`config.mk`:
```
export PLATFORM = ihp-sg13g2
export DESIGN_NAME = ksa_wide_add_seq
export DESIGN_NICKNAME = d
export VERILOG_FILES = /design/src/rtl/ksa_pkg.sv /design/src/rtl/ksa_wide_add_seq.sv
export SDC_FILE = /design/constraint.sdc
export NUM_CORES = 1
export LEC_CHECK = 0
export BUFFER_PORTS_ARGS = -buffer_cell sg13g2_buf_4
export CAP_MARGIN = 20
export CORE_MARGIN = 20
export CORE_UTILIZATION = 40
export DETAILED_ROUTE_END_ITERATION = 8
export GPL_ROUTABILITY_DRIVEN = 0
export GPL_TIMING_DRIVEN = 0
export HOLD_SLACK_MARGIN = 0.1
export PLACE_DENSITY_LB_ADDON = 0.08
export REMOVE_ABC_BUFFERS = 1
export SYNTH_ARGS = -nofsm -noshare
export SYNTH_HDL_FRONTEND = slang
export SYNTH_SLANG_ARGS = --single-unit
```
`constraint.sdc`:
```
create_clock -name clk -period 1.6 [get_ports clk]
set_input_delay 0.24 -clock clk [delete_from_list [all_inputs] [get_ports clk]]
set_output_delay 0.24 -clock clk [all_outputs]
set_load 0.005 [all_outputs]
```
`src/rtl/ksa_pkg.sv`:
```
// Shared types and defaults for the Kogge-Stone wide-add sequencing stage.
package ksa_pkg;

    localparam int unsigned DEF_WIDTH  = 16;
    localparam int unsigned DEF_NWORDS = 4;

    typedef enum logic {
        IDLE,
        BUSY
    } seq_state_e;

    // Word-counter width; never below one bit so the counter always exists.
    function automatic int unsigned cnt_width(input int unsigned nwords);
        return (nwords > 1) ? $clog2(nwords) : 1;
    endfunction

endpackage

```
`src/rtl/ksa_wide_add_seq.sv`:
```
// Streams NWORDS word pairs through one external WIDTH-bit adder, chaining the carry
// between words and emitting registered result words on a valid/ready output.
module ksa_wide_add_seq
    import ksa_pkg::*;
#(
    parameter int unsigned WIDTH  = DEF_WIDTH,
    parameter int unsigned NWORDS = DEF_NWORDS
) (
    input  logic             clk,
    input  logic             rst_n,
    input  logic             flush,

    input  logic             in_valid,
    output logic             in_ready,
    input  logic [WIDTH-1:0] in_a,
    input  logic [WIDTH-1:0] in_b,
    input  logic             in_cin,

    output logic [WIDTH-1:0] add_a,
    output logic [WIDTH-1:0] add_b,
    output logic             add_cin,
    input  logic [WIDTH-1:0] add_sum,
    input  logic             add_cout,

    output logic             out_valid,
    input  logic             out_ready,
    output logic [WIDTH-1:0] out_sum,
    output logic             out_last,
    output logic             out_cout
);

    localparam int unsigned   CW        = cnt_width(NWORDS);
    localparam logic [CW-1:0] LAST_WORD = CW'(NWORDS - 1);

    if (NWORDS < 2) begin : g_param_check
        $error("ksa_wide_add_seq: NWORDS must be at least 2");
    end

    seq_state_e    state;
    logic [CW-1:0] word_cnt;
    logic          carry_q;
    logic          accept;
    logic          is_last;

    // flush blocks acceptance so an aborted cycle can never start a new word
    assign in_ready = !flush && (!out_valid || out_ready);
    assign accept   = in_valid && in_ready;
    assign is_last  = (word_cnt == LAST_WORD);

    // Word 0 takes the transaction carry-in, so no carry leaks across transactions.
    assign add_a   = in_a;
    assign add_b   = in_b;
    assign add_cin = (state == IDLE) ? in_cin : carry_q;

    always_ff @(posedge clk or negedge rst_n) begin
        if (!rst_n) begin
            state     <= IDLE;
            word_cnt  <= '0;
            carry_q   <= 1'b0;
            out_valid <= 1'b0;
            out_sum   <= '0;
            out_last  <= 1'b0;
            out_cout  <= 1'b0;
        end else if (flush) begin
            state     <= IDLE;
            word_cnt  <= '0;
            carry_q   <= 1'b0;
            out_valid <= 1'b0;
            out_last  <= 1'b0;
            out_cout  <= 1'b0;
        end else if (accept) begin
            out_sum   <= add_sum;
            out_valid <= 1'b1;
            carry_q   <= add_cout;
            out_last  <= is_last;
            out_cout  <= is_last & add_cout;
            if (is_last) begin
                word_cnt <= '0;
                state    <= IDLE;
            end else begin
                word_cnt <= word_cnt + CW'(1);
                state    <= BUSY;
            end
        end else if (out_ready) begin
            out_valid <= 1'b0;
        end
    end

endmodule
```
==> impl_metrics.tcl, run 1 <==
set metrics [dict create \
    grt_max_degree 9 \
    unrepaired_setup_endpoints_after_global_routing "false" \
    net_count_final 178 \
    fp.dieArea_sq_um 12100 \
    ctsLongestPathBuffers 2 \
    htree_levels 2 \
    synth.lib_cells_used.distinct 20 \
    synth_area_leaders "sg13g2_dfrbpq_1 57%, sg13g2_mux2_1 17%, sg13g2_buf_1 12%" \
    wl_um 4720 \
    final_hold_viol_count 0 \
    cts-buffers-inserted 5 \
    post_drt_via_cell_ratio 6.26 \
    dr.pass1.iters 3 \
    final_area_sq_um 2450 \
    main_combinational_cell_family_by_area_after_synthesis "multiplexers" \
    clock-sinks 23 \
    placement_rows 17 \
    synth_area_leader_cell "sg13g2_dfrbpq_1" \
    place_area_sq_um 2370 \
    dr_total_vias 764 \
    hpwlAfterDp_um 3840 \
    drt_iter0_markers 34 \
    timing.setup.critical_path_class "reg -> reg" \
    initial_antenna_violation_count 0 \
    startpoint_kind_of_the_worst_setup_timing_path "flop" \
    cts_root_buf "sg13g2_buf_4" \
    post-route-worst-setup-slack_ns 0.321 \
    fin_worst_skew_ns 0.00226 \
    hold_slack_ns 0.239 \
    tightest_slew_ns 0.229 \
    nWellTaps 0 \
    worst-endpoint-required_ns 1.67 \
    number_of_gates_resized_after_cts 0 \
    n_antenna_cell 0 \
    leakagePower_nw 146 \
    worst_setup_hold_path_clk_slew_ns 0.04 \
    grt_pass1_wl_um 6700 \
    io_pins 108 \
    synthMostInstantiatedCell "sg13g2_buf_1" \
    final_period_minus_worst_setup_slack_ns 1.28 \
    average_cell_area_after_synthesis_sq_um 19.6 \
    kind_of_end_point_of_the_critical_path "flop" \
    dieWidth_um 110 \
    number_of_register_bits_inferred_by_synthesis 23 \
    maxSlewHeadroom_pct 90.8 \
    routed_wire_length_per_instance_um 38.7 \
    parity_gate_share_of_the_synthesized_area_counting_xor_and_xnor_cells_pct 0 \
    syn_to_final_growth_pct 24.6 \
    grt.total_usage_pct 5.52 \
    clock.fmax_mhz 782 \
    min_period_over_period_pct 79.9 \
    yosys-top-cells-count "32 x sg13g2_buf_1, 23 x sg13g2_dfrbpq_1, 18 x sg13g2_mux2_1" \
    synthDominantCellAreaShare_pct 57.3 \
    arrival_ns 1.35 \
    outcome "finished, final reports clean" \
    dr.max_layer_used "Metal5" \
    fanout_violations 0 \
    routedLengthmetal2_um 2090 \
    max-cap-violations 0 \
    power_per_cell_area_nw_per_um2 540 \
    post_route_antenna_net_violation_count 0 \
    overflow 0 \
    post_synthesis_compound_gate_area_fraction_pct 4.80 \
    timing.hold.worst.class "in -> reg" \
    wl_metal4_um 41 \
    critPathMaxFanout 8 \
    worstSkewPairLatency_ns 0.19 \
    syn-cell-area_sq_um 1960 \
    synth-main-ff-cell "sg13g2_dfrbpq_1" \
    sequential_element_share_of_the_synthesized_area_pct 57.3 \
    ys_warn_count 1 \
    tritoncts "built" \
    count_of_input_and_output_buffers 43 \
    placement.setup.worst_slack_ns 0.0987 \
    first_global_vias 891 \
    final_max_slew_viol_count 0 \
    timing.final.setup_violations 0 \
    vdd_ir_drop_max_mv 3.48 \
    drt_drc_violations_left 0 \
    hold_bufs_inserted_after_cts 0 \
    overall_die_height_um 110 \
    drive_above_1_share_pct 41.8 \
    cts_post_setup_buffers_inserted 0 \
    routed-wl-metal3_um 2280 \
    initial_util_pct 43.9 \
    fin_tns_setup_ns 0 \
    synth_simple_gate_area_share_pct 6.83 \
    floorplan.core_area_sq_um 4470 \
    post_synthesis_mux_area_share_pct 16.6 \
    post_synth_inst_count 100 \
]
==> stage by stage <==
step | power (mW) | cells | util [%]
5_1_grt | 1.37 | 122 | 54.7
3_3_place_gp | 1.09 | 109 | 51.8
6_report | 1.32 | 122 | 54.7
2_1_floorplan | 0.952 | 66 | -
3_5_place_dp | 1.10 | 116 | 53.0
4_1_cts | 1.34 | 122 | 54.7
==> cell usage in the layout, fill, tap and decap left out <==
cell type        Yosys  final
sg13g2_buf_4         1     48
sg13g2_dfrbpq_1     23     23
sg13g2_mux2_1       18     18
sg13g2_buf_1        32      7
sg13g2_a21oi_1       5      5
sg13g2_o21ai_1       4      4
sg13g2_nand3_1       3      3
sg13g2_nor2_1        2      2
sg13g2_inv_1         1      2
sg13g2_nor2b_2       1      1
sg13g2_inv_2         1      1
sg13g2_nand2b_1      1      1
sg13g2_and2_1        1      1
sg13g2_nand4_1       1      1
sg13g2_a21o_1        1      1
sg13g2_and3_1        1      1
sg13g2_nor2b_1       1      1
sg13g2_nor3_2        1      1
sg13g2_nand3b_1      1      1
==> logic make-up after synthesis <==
logic type             Yosys count
AOI/OAI and AO/OA               10
muxes                           18
DFF                             23
and+or+nand+nor                 13
buffers and inverters           36
==> power by group <==
group          internal (mW)  total (mW)  switching [mW]
Clock                  0.117       0.238           0.121
Sequential             0.861       0.888          0.0265
Combinational          0.139       0.195          0.0563
Total                   1.12        1.32           0.203
==> registers in the layout (all words and copies together) (netlist names) <==
| register | count |
|---|---|
| out_valid | 1 |
| out_sum | 16 |
| word_cnt | 2 |
| out_cout | 1 |
| state | 1 |
| out_last | 1 |
| carry_q | 1 |
==> final timing paths <==
path	cells past startpoint	slack, ns	end	startpoint
worst max-delay path	5	0.32	out_sum[11]	out_valid
worst max register to register	5	0.32	out_sum[11]	out_valid
min in group asynchronous	2	0.39	out_sum[1]	rst_n
worst min register to register	1	0.32	out_sum[10]	out_sum[10]
worst min-delay path	2	0.24	out_sum[13]	add_sum[13]
max in group asynchronous	3	0.91	out_cout	rst_n
==> final cells by class <==
type | instances | area, sq um
clock inverter | 1 | 5.44
multi-input combinational | 41 | 555
clock buffer | 5 | 72.6
timing repair buffer | 50 | 675
sequential | 23 | 1130
inverter | 2 | 12.7
fill | 235 | 2020
==> critical path, cell delays in order, from the launching register on <==
cell	delay, ns
sg13g2_dfrbpq_1	0.19
sg13g2_nor2b_2	0.12
sg13g2_nor3_2	0.13
sg13g2_buf_1	0.24
sg13g2_buf_1	0.26
sg13g2_mux2_1	0.21
==> routing by layer <==
layer,vias to the layer above,track usage [%]
Metal1,370,-
Metal2,348,10.6
Metal3,26,9.93
Metal4,20,0
Metal5,-,1.38
No activity file was read; power rests on OpenSTA's default activity.
==> inputs of run 2 (changes only) <==
--- a/config.mk
+++ b/config.mk
@@ -8,7 +8,7 @@
 export BUFFER_PORTS_ARGS = -buffer_cell sg13g2_buf_4
 export CAP_MARGIN = 20
 export CORE_MARGIN = 20
-export CORE_UTILIZATION = 40
+export CORE_UTILIZATION = 39
 export DETAILED_ROUTE_END_ITERATION = 8
 export GPL_ROUTABILITY_DRIVEN = 0
 export GPL_TIMING_DRIVEN = 0
==> constraint.sdc (replaced) <==
create_clock -name clk -period 1.35 [get_ports clk]
set_input_delay 0.2025 -clock clk [delete_from_list [all_inputs] [get_ports clk]]
set_output_delay 0.2025 -clock clk [all_outputs]
set_load 0.005 [all_outputs]
==> run 2 against run 1 <==
Die area rose by 1.6%. Largest power group unchanged. Largest cell class unchanged. Sequential cell count did not move. Maximum frequency rose by 32%.
==> impl_metrics.tcl, run 2 (same netlist as run 1, synthesis figures left out) <==
set metrics [dict create \
    outcome "finished, final reports clean" \
    post_drt_via_cell_ratio 6.34 \
    fanout_violations 0 \
    overall_die_height_um 111 \
    internal_power_mw 1.32 \
    n_fill_cell 271 \
    min_period_over_period_pct 72.0 \
    n_antenna_cell 0 \
    critical_path.slowest_cell "sg13g2_buf_1" \
    timing.hold.worst.class "in -> reg" \
    number_of_flip_flops_in_the_largest_register 16 \
    placement_rows 18 \
    grt.total_usage_pct 5.17 \
    count_of_input_and_output_buffers 43 \
    clock.fmax_mhz 1030 \
    fin_tns_setup_ns 0 \
    nWellTaps 0 \
    switching_share_pct 15.1 \
    drive_above_1_share_pct 41.8 \
    final_area_sq_um 2450 \
    min_path_cells 3 \
    initial_antenna_violation_count 0 \
    max-cap-violations 0 \
    critical_path_s_top_delay_family "buffers and inverters" \
    hold_bufs_inserted_after_cts 0 \
    power_per_cell_area_nw_per_um2 638 \
    worst_setup_hold_path_clk_slew_ns 0.04 \
    critPathMaxFanout 8 \
    fp.dieArea_sq_um 12300 \
    layout_common_cells "48 x sg13g2_buf_4, 23 x sg13g2_dfrbpq_1, 18 x sg13g2_mux2_1, 7 x sg13g2_buf_1, 5 x sg13g2_a21oi_1" \
    vdd_ir_drop_max_mv 8.55 \
    clockPowerShare_pct 17.6 \
    worst-path-stages 4 \
    critical_path.cell_chain "nor2b_2 > nor3_2 > buf_1 > mux2_1" \
    cts-buffers-inserted 5 \
    clock-sinks 23 \
    p_comb_share_pct 14.9 \
    startpoint_kind_of_the_worst_setup_timing_path "flop" \
    floorplan.core_area_sq_um 4800 \
    kind_of_end_point_of_the_critical_path "flop" \
    final_hold_viol_count 0 \
    final_period_minus_worst_setup_slack_ns 0.971 \
    cp_slowest_stage_delay_ns 0.23 \
    arrival_ns 1.04 \
    unrepaired_setup_endpoints_after_global_routing "false" \
    power.switching_mw 0.236 \
    number_of_gates_resized_after_cts 0 \
    register_share_of_total_power_pct 67.4 \
    leakagePower_nw 166 \
    post-route-worst-setup-slack_ns 0.379 \
    grt_max_degree 9 \
    net_count_final 178 \
    hpwlAfterDp_um 3780 \
    wl_um 4560 \
    grt_pass1_wl_um 6420 \
    dieWidth_um 111 \
    overflow 0 \
    timing.final.setup_violations 0 \
    top_regs "out_sum (16), word_cnt (2)" \
    drt_iter0_markers 26 \
    syn_to_final_growth_pct 24.6 \
    r2r_worst_path_depth 4 \
    htree_levels 2 \
    dp.cells 116 \
    routed_wire_length_per_instance_um 37.4 \
    cts_root_buf "sg13g2_buf_4" \
    final_common_cell "sg13g2_buf_4" \
    tritoncts "built" \
    final_max_slew_viol_count 0 \
    timing.setup.critical_path_class "reg -> reg" \
    final_cells 122 \
    dr.pass1.iters 4 \
    worstSkewPairLatency_ns 0.18 \
    largest_register "out_sum" \
    first_global_vias 923 \
    drt_drc_violations_left 0 \
    io_pins 108 \
    fin_worst_skew_ns 0.00131 \
    design_power_total_mw 1.56 \
    critical_path.n_buffers_inverters 1 \
    initial_util_pct 40.9 \
    dr_total_vias 774 \
    worst-endpoint-required_ns 1.42 \
    cts_post_setup_buffers_inserted 0 \
    ctsLongestPathBuffers 2 \
    placement.setup.worst_slack_ns 0.210 \
    place_area_sq_um 2370 \
    post_route_antenna_net_violation_count 0 \
    maxSlewHeadroom_pct 90.9 \
    tightest_slew_ns 0.228 \
]
## run 2: cell counts in the layout (fill, tap and decap cells not counted)
No cell type changed its count.
## run 2: path summary, 6_finish.rpt
check / startpoint / end / slack [ns]
max in group asynchronous: rst_n / out_sum[12] / 0.70
max: out_valid / out_sum[7] / 0.38
min in group asynchronous: rst_n / out_sum[8] / 0.35
max reg2reg: out_valid / out_sum[7] / 0.38
min: add_cout / carry_q / 0.20
min reg2reg: out_cout / out_cout / 0.32
## run 2: final cells by class
class	instances	area, sq um	share of cell area (%)
clock buffers	5	72.6	2.97
inverters	2	12.7	0.519
repair buffers	50	675	27.6
multi-input cells	41	555	22.7
flip-flops and latches	23	1130	46.0
clock inverters	1	5.44	0.222
## run 2: layer usage
metal / global-route usage [%] / wire length, um / vias to the layer above
Metal1: - / - / 370
Metal2: 10.0 / 1950 / 360
Metal3: 8.79 / 2190 / 24
Metal4: 0 / 22 / 20
Metal5: 1.72 / 396 / -
## run 2: tightest hold or removal path: stages
cell	delay [ns]
sg13g2_buf_4	0.06
sg13g2_nand3_1	0.04
sg13g2_a21oi_1	0.05
## run 2: power by group through the flow
stage          registers [mW]  logic, mW  clock network [mW]
2_1_floorplan            1.06     0.0709                   0
3_3_place_gp             1.06      0.233                   0
3_5_place_dp             1.06      0.239                   0
4_1_cts                  1.05      0.239               0.287
5_1_grt                  1.06      0.251               0.308
6_report                 1.05      0.233               0.275
## run 2: stage by stage
stage	util, %	hold slack (ns)
detailed placement	49.4	0.306
finish	51.0	0.204
global placement	48.3	0.293
floorplan	-	0.255
global route	51.0	0.192
CTS	51.0	0.195
==> inputs of run 3 (changes only) <==
==> constraint.sdc (replaced) <==
create_clock -name clk -period 0.9 [get_ports clk]
set_input_delay 0.135 -clock clk [delete_from_list [all_inputs] [get_ports clk]]
set_output_delay 0.135 -clock clk [all_outputs]
set_load 0.005 [all_outputs]
==> run 3 against run 2 <==
Register-to-register slack lost 0.36 ns. Sequential share of layout area shrank 1.1 points. Worst setup slack lost 0.36 ns. Power grew 51%. Count of clock-buffer cells in the layout is the same. Non-clock buffer count grew 4. Global-route usage is essentially flat. Clock skew is essentially flat. Maximum frequency grew 11%. First-iteration DRC count shrank 7.7%. Critical path depth is the same. Critical path type unchanged. Critical endpoint is now out_sum[15]. Highest routed layer unchanged.
==> impl_metrics.tcl, run 3 (same netlist as run 1, synthesis figures left out) <==
set metrics [dict create \
    initial_util_pct 40.9 \
    final_hold_viol_count 0 \
    syn_to_final_growth_pct 27.8 \
    clock.fmax_mhz 1140 \
    cts_root_buf "sg13g2_buf_4" \
    largest_register "out_sum" \
    fanout_violations 0 \
    kind_of_end_point_of_the_critical_path "flop" \
    cts-buffers-inserted 5 \
    post_route_antenna_net_violation_count 0 \
    tritoncts "built" \
    ctsLongestPathBuffers 2 \
    unrepaired_setup_endpoints_after_global_routing "true" \
    capture_point_of_the_worst_reg_to_reg_path "out_sum[15]" \
    design_power_total_mw 2.35 \
    n_antenna_cell 0 \
    final_period_minus_worst_setup_slack_ns 0.878 \
    routed-wl-metal3_um 2170 \
    io_pins 108 \
    routedLengthmetal2_um 2010 \
    vdd_ir_drop_max_mv 12.8 \
    overflow 0 \
    timing.hold.worst.class "in -> reg" \
    drt_drc_violations_left 0 \
    overall_die_height_um 111 \
    final_util_pct 52.3 \
    worstSkewPairLatency_ns 0.18 \
    max-cap-violations 0 \
    fin_tns_setup_ns 0 \
    number_of_flip_flops_in_the_largest_register 16 \
    wl_metal4_um 21 \
    r2r-start "out_valid" \
    fp.dieArea_sq_um 12300 \
    min_period_over_period_pct 97.5 \
    n_fill_cell 263 \
    first_global_vias 920 \
    grt.total_usage_pct 5.18 \
    initial_antenna_violation_count 0 \
    floorplan.core_area_sq_um 4800 \
    clock-sinks 23 \
    worst-endpoint-required_ns 0.97 \
    placement_rows 18 \
    min_path_cells 2 \
    drive_above_1_share_pct 42.9 \
    dr.pass1.iters 2 \
    timing.setup.critical_path_class "reg -> reg" \
    arrival_ns 0.95 \
    fin_worst_skew_ns 0.00140 \
    worst_hold_startpoint "add_sum[8]" \
    dp.cells 116 \
    post_drt_via_cell_ratio 6.15 \
    nWellTaps 0 \
    hold_bufs_inserted_after_cts 0 \
    leakagePower_nw 165 \
    final_max_slew_viol_count 0 \
    final_cells 126 \
    htree_levels 2 \
    r2r_worst_path_depth 4 \
    hpwlAfterDp_um 3780 \
    power_per_cell_area_nw_per_um2 937 \
    final_common_cell "sg13g2_buf_4" \
    dieWidth_um 111 \
    tightest_slew_ns 0.227 \
    count_of_input_and_output_buffers 43 \
    startpoint_kind_of_the_worst_setup_timing_path "flop" \
    grt_max_degree 9 \
    dr_total_vias 775 \
    r2r_slack_ns 0.02 \
    worst_setup_hold_path_clk_slew_ns 0.04 \
    top_regs "out_sum (16), word_cnt (2)" \
    wl_um 4600 \
    hold_end "out_sum[8]" \
    timing.final.setup_violations 0 \
    layout_common_cells "48 x sg13g2_buf_4, 22 x sg13g2_dfrbpq_1, 18 x sg13g2_mux2_1, 9 x sg13g2_buf_1, 5 x sg13g2_a21oi_1" \
    grt_pass1_wl_um 6440 \
    critPathMaxFanout 8 \
    outcome "finished, final reports clean" \
    routed_wire_length_per_instance_um 36.5 \
    net_count_final 182 \
    drt_iter0_markers 24 \
    maxSlewHeadroom_pct 91.0 \
]
-- run 3: changes by cell type in the layout (fill, tap and decap cells not counted), sizes merged --
cell,before,now
buf,55,59
-- run 3: area by class of cell --
type	count	area, sq um	share of cell area, %
multi-input cells	41	555	22.1
clock buffers	5	72.6	2.89
flip-flops and latches	23	1130	44.9
clock inverters	1	5.44	0.217
inverters	2	12.7	0.506
repair buffers	54	737	29.3
-- run 3: layer usage --
metal	share of wire (%)	track usage, %	vias to the layer above
Metal4	0.46	0	20
Metal5	8.6	1.72	-
Metal2	44	10.2	354
Metal1	-	-	379
Metal3	47	8.73	22
-- run 3: through the flow --
step | cell area [sq um] | hold slack, ns | worst slack, ns
finish | 2510 | 0.137 | 0.0223
global route | 2510 | 0.124 | -0.0300
CTS | 2450 | 0.127 | -0.0149
detailed placement | 2370 | 0.270 | -0.172
global placement | 2320 | 0.270 | -0.390
floorplan | 1690 | 0.188 | -0.172
-- run 3: repair_timing --
action,in CTS,in global routing
setup endpoints to repair,16,17
gates resized for setup,2,5
pin swaps,0,1
setup buffers,0,4
-- run 3: worst max-delay path by stage --
| stage | start | to | slack [ns] | cells past startpoint |
|---|---|---|---|---|
| 3_3_place_gp | in_valid | out_sum[6] | -0.39 | 4 |
| 2_1_floorplan | out_valid | out_sum[0] | -0.17 | 3 |
| 4_1_cts | out_valid | out_sum[15] | -0.01 | 4 |
| 6_report | out_valid | out_sum[15] | 0.02 | 4 |
| 3_5_place_dp | flush | out_sum[11] | -0.17 | 5 |
| 5_1_grt | out_valid | out_sum[15] | -0.03 | 4 |
-- run 3: worst max-delay path, cell delays in order, from the launching register on --
cell and delay, ns:
sg13g2_dfrbpq_2 0.19, sg13g2_nor2b_2 0.11, sg13g2_nor3_2 0.17, sg13g2_buf_8 0.14, sg13g2_mux2_1 0.16
-- run 3: where the power goes --
| group | total [mW] | switching, mW | internal [mW] |
|---|---|---|---|
| sequential | 1.58 | 0.0471 | 1.53 |
| clock | 0.413 | 0.205 | 0.208 |
| combinational | 0.362 | 0.104 | 0.258 |
| total | 2.35 | 0.356 | 2.00 |
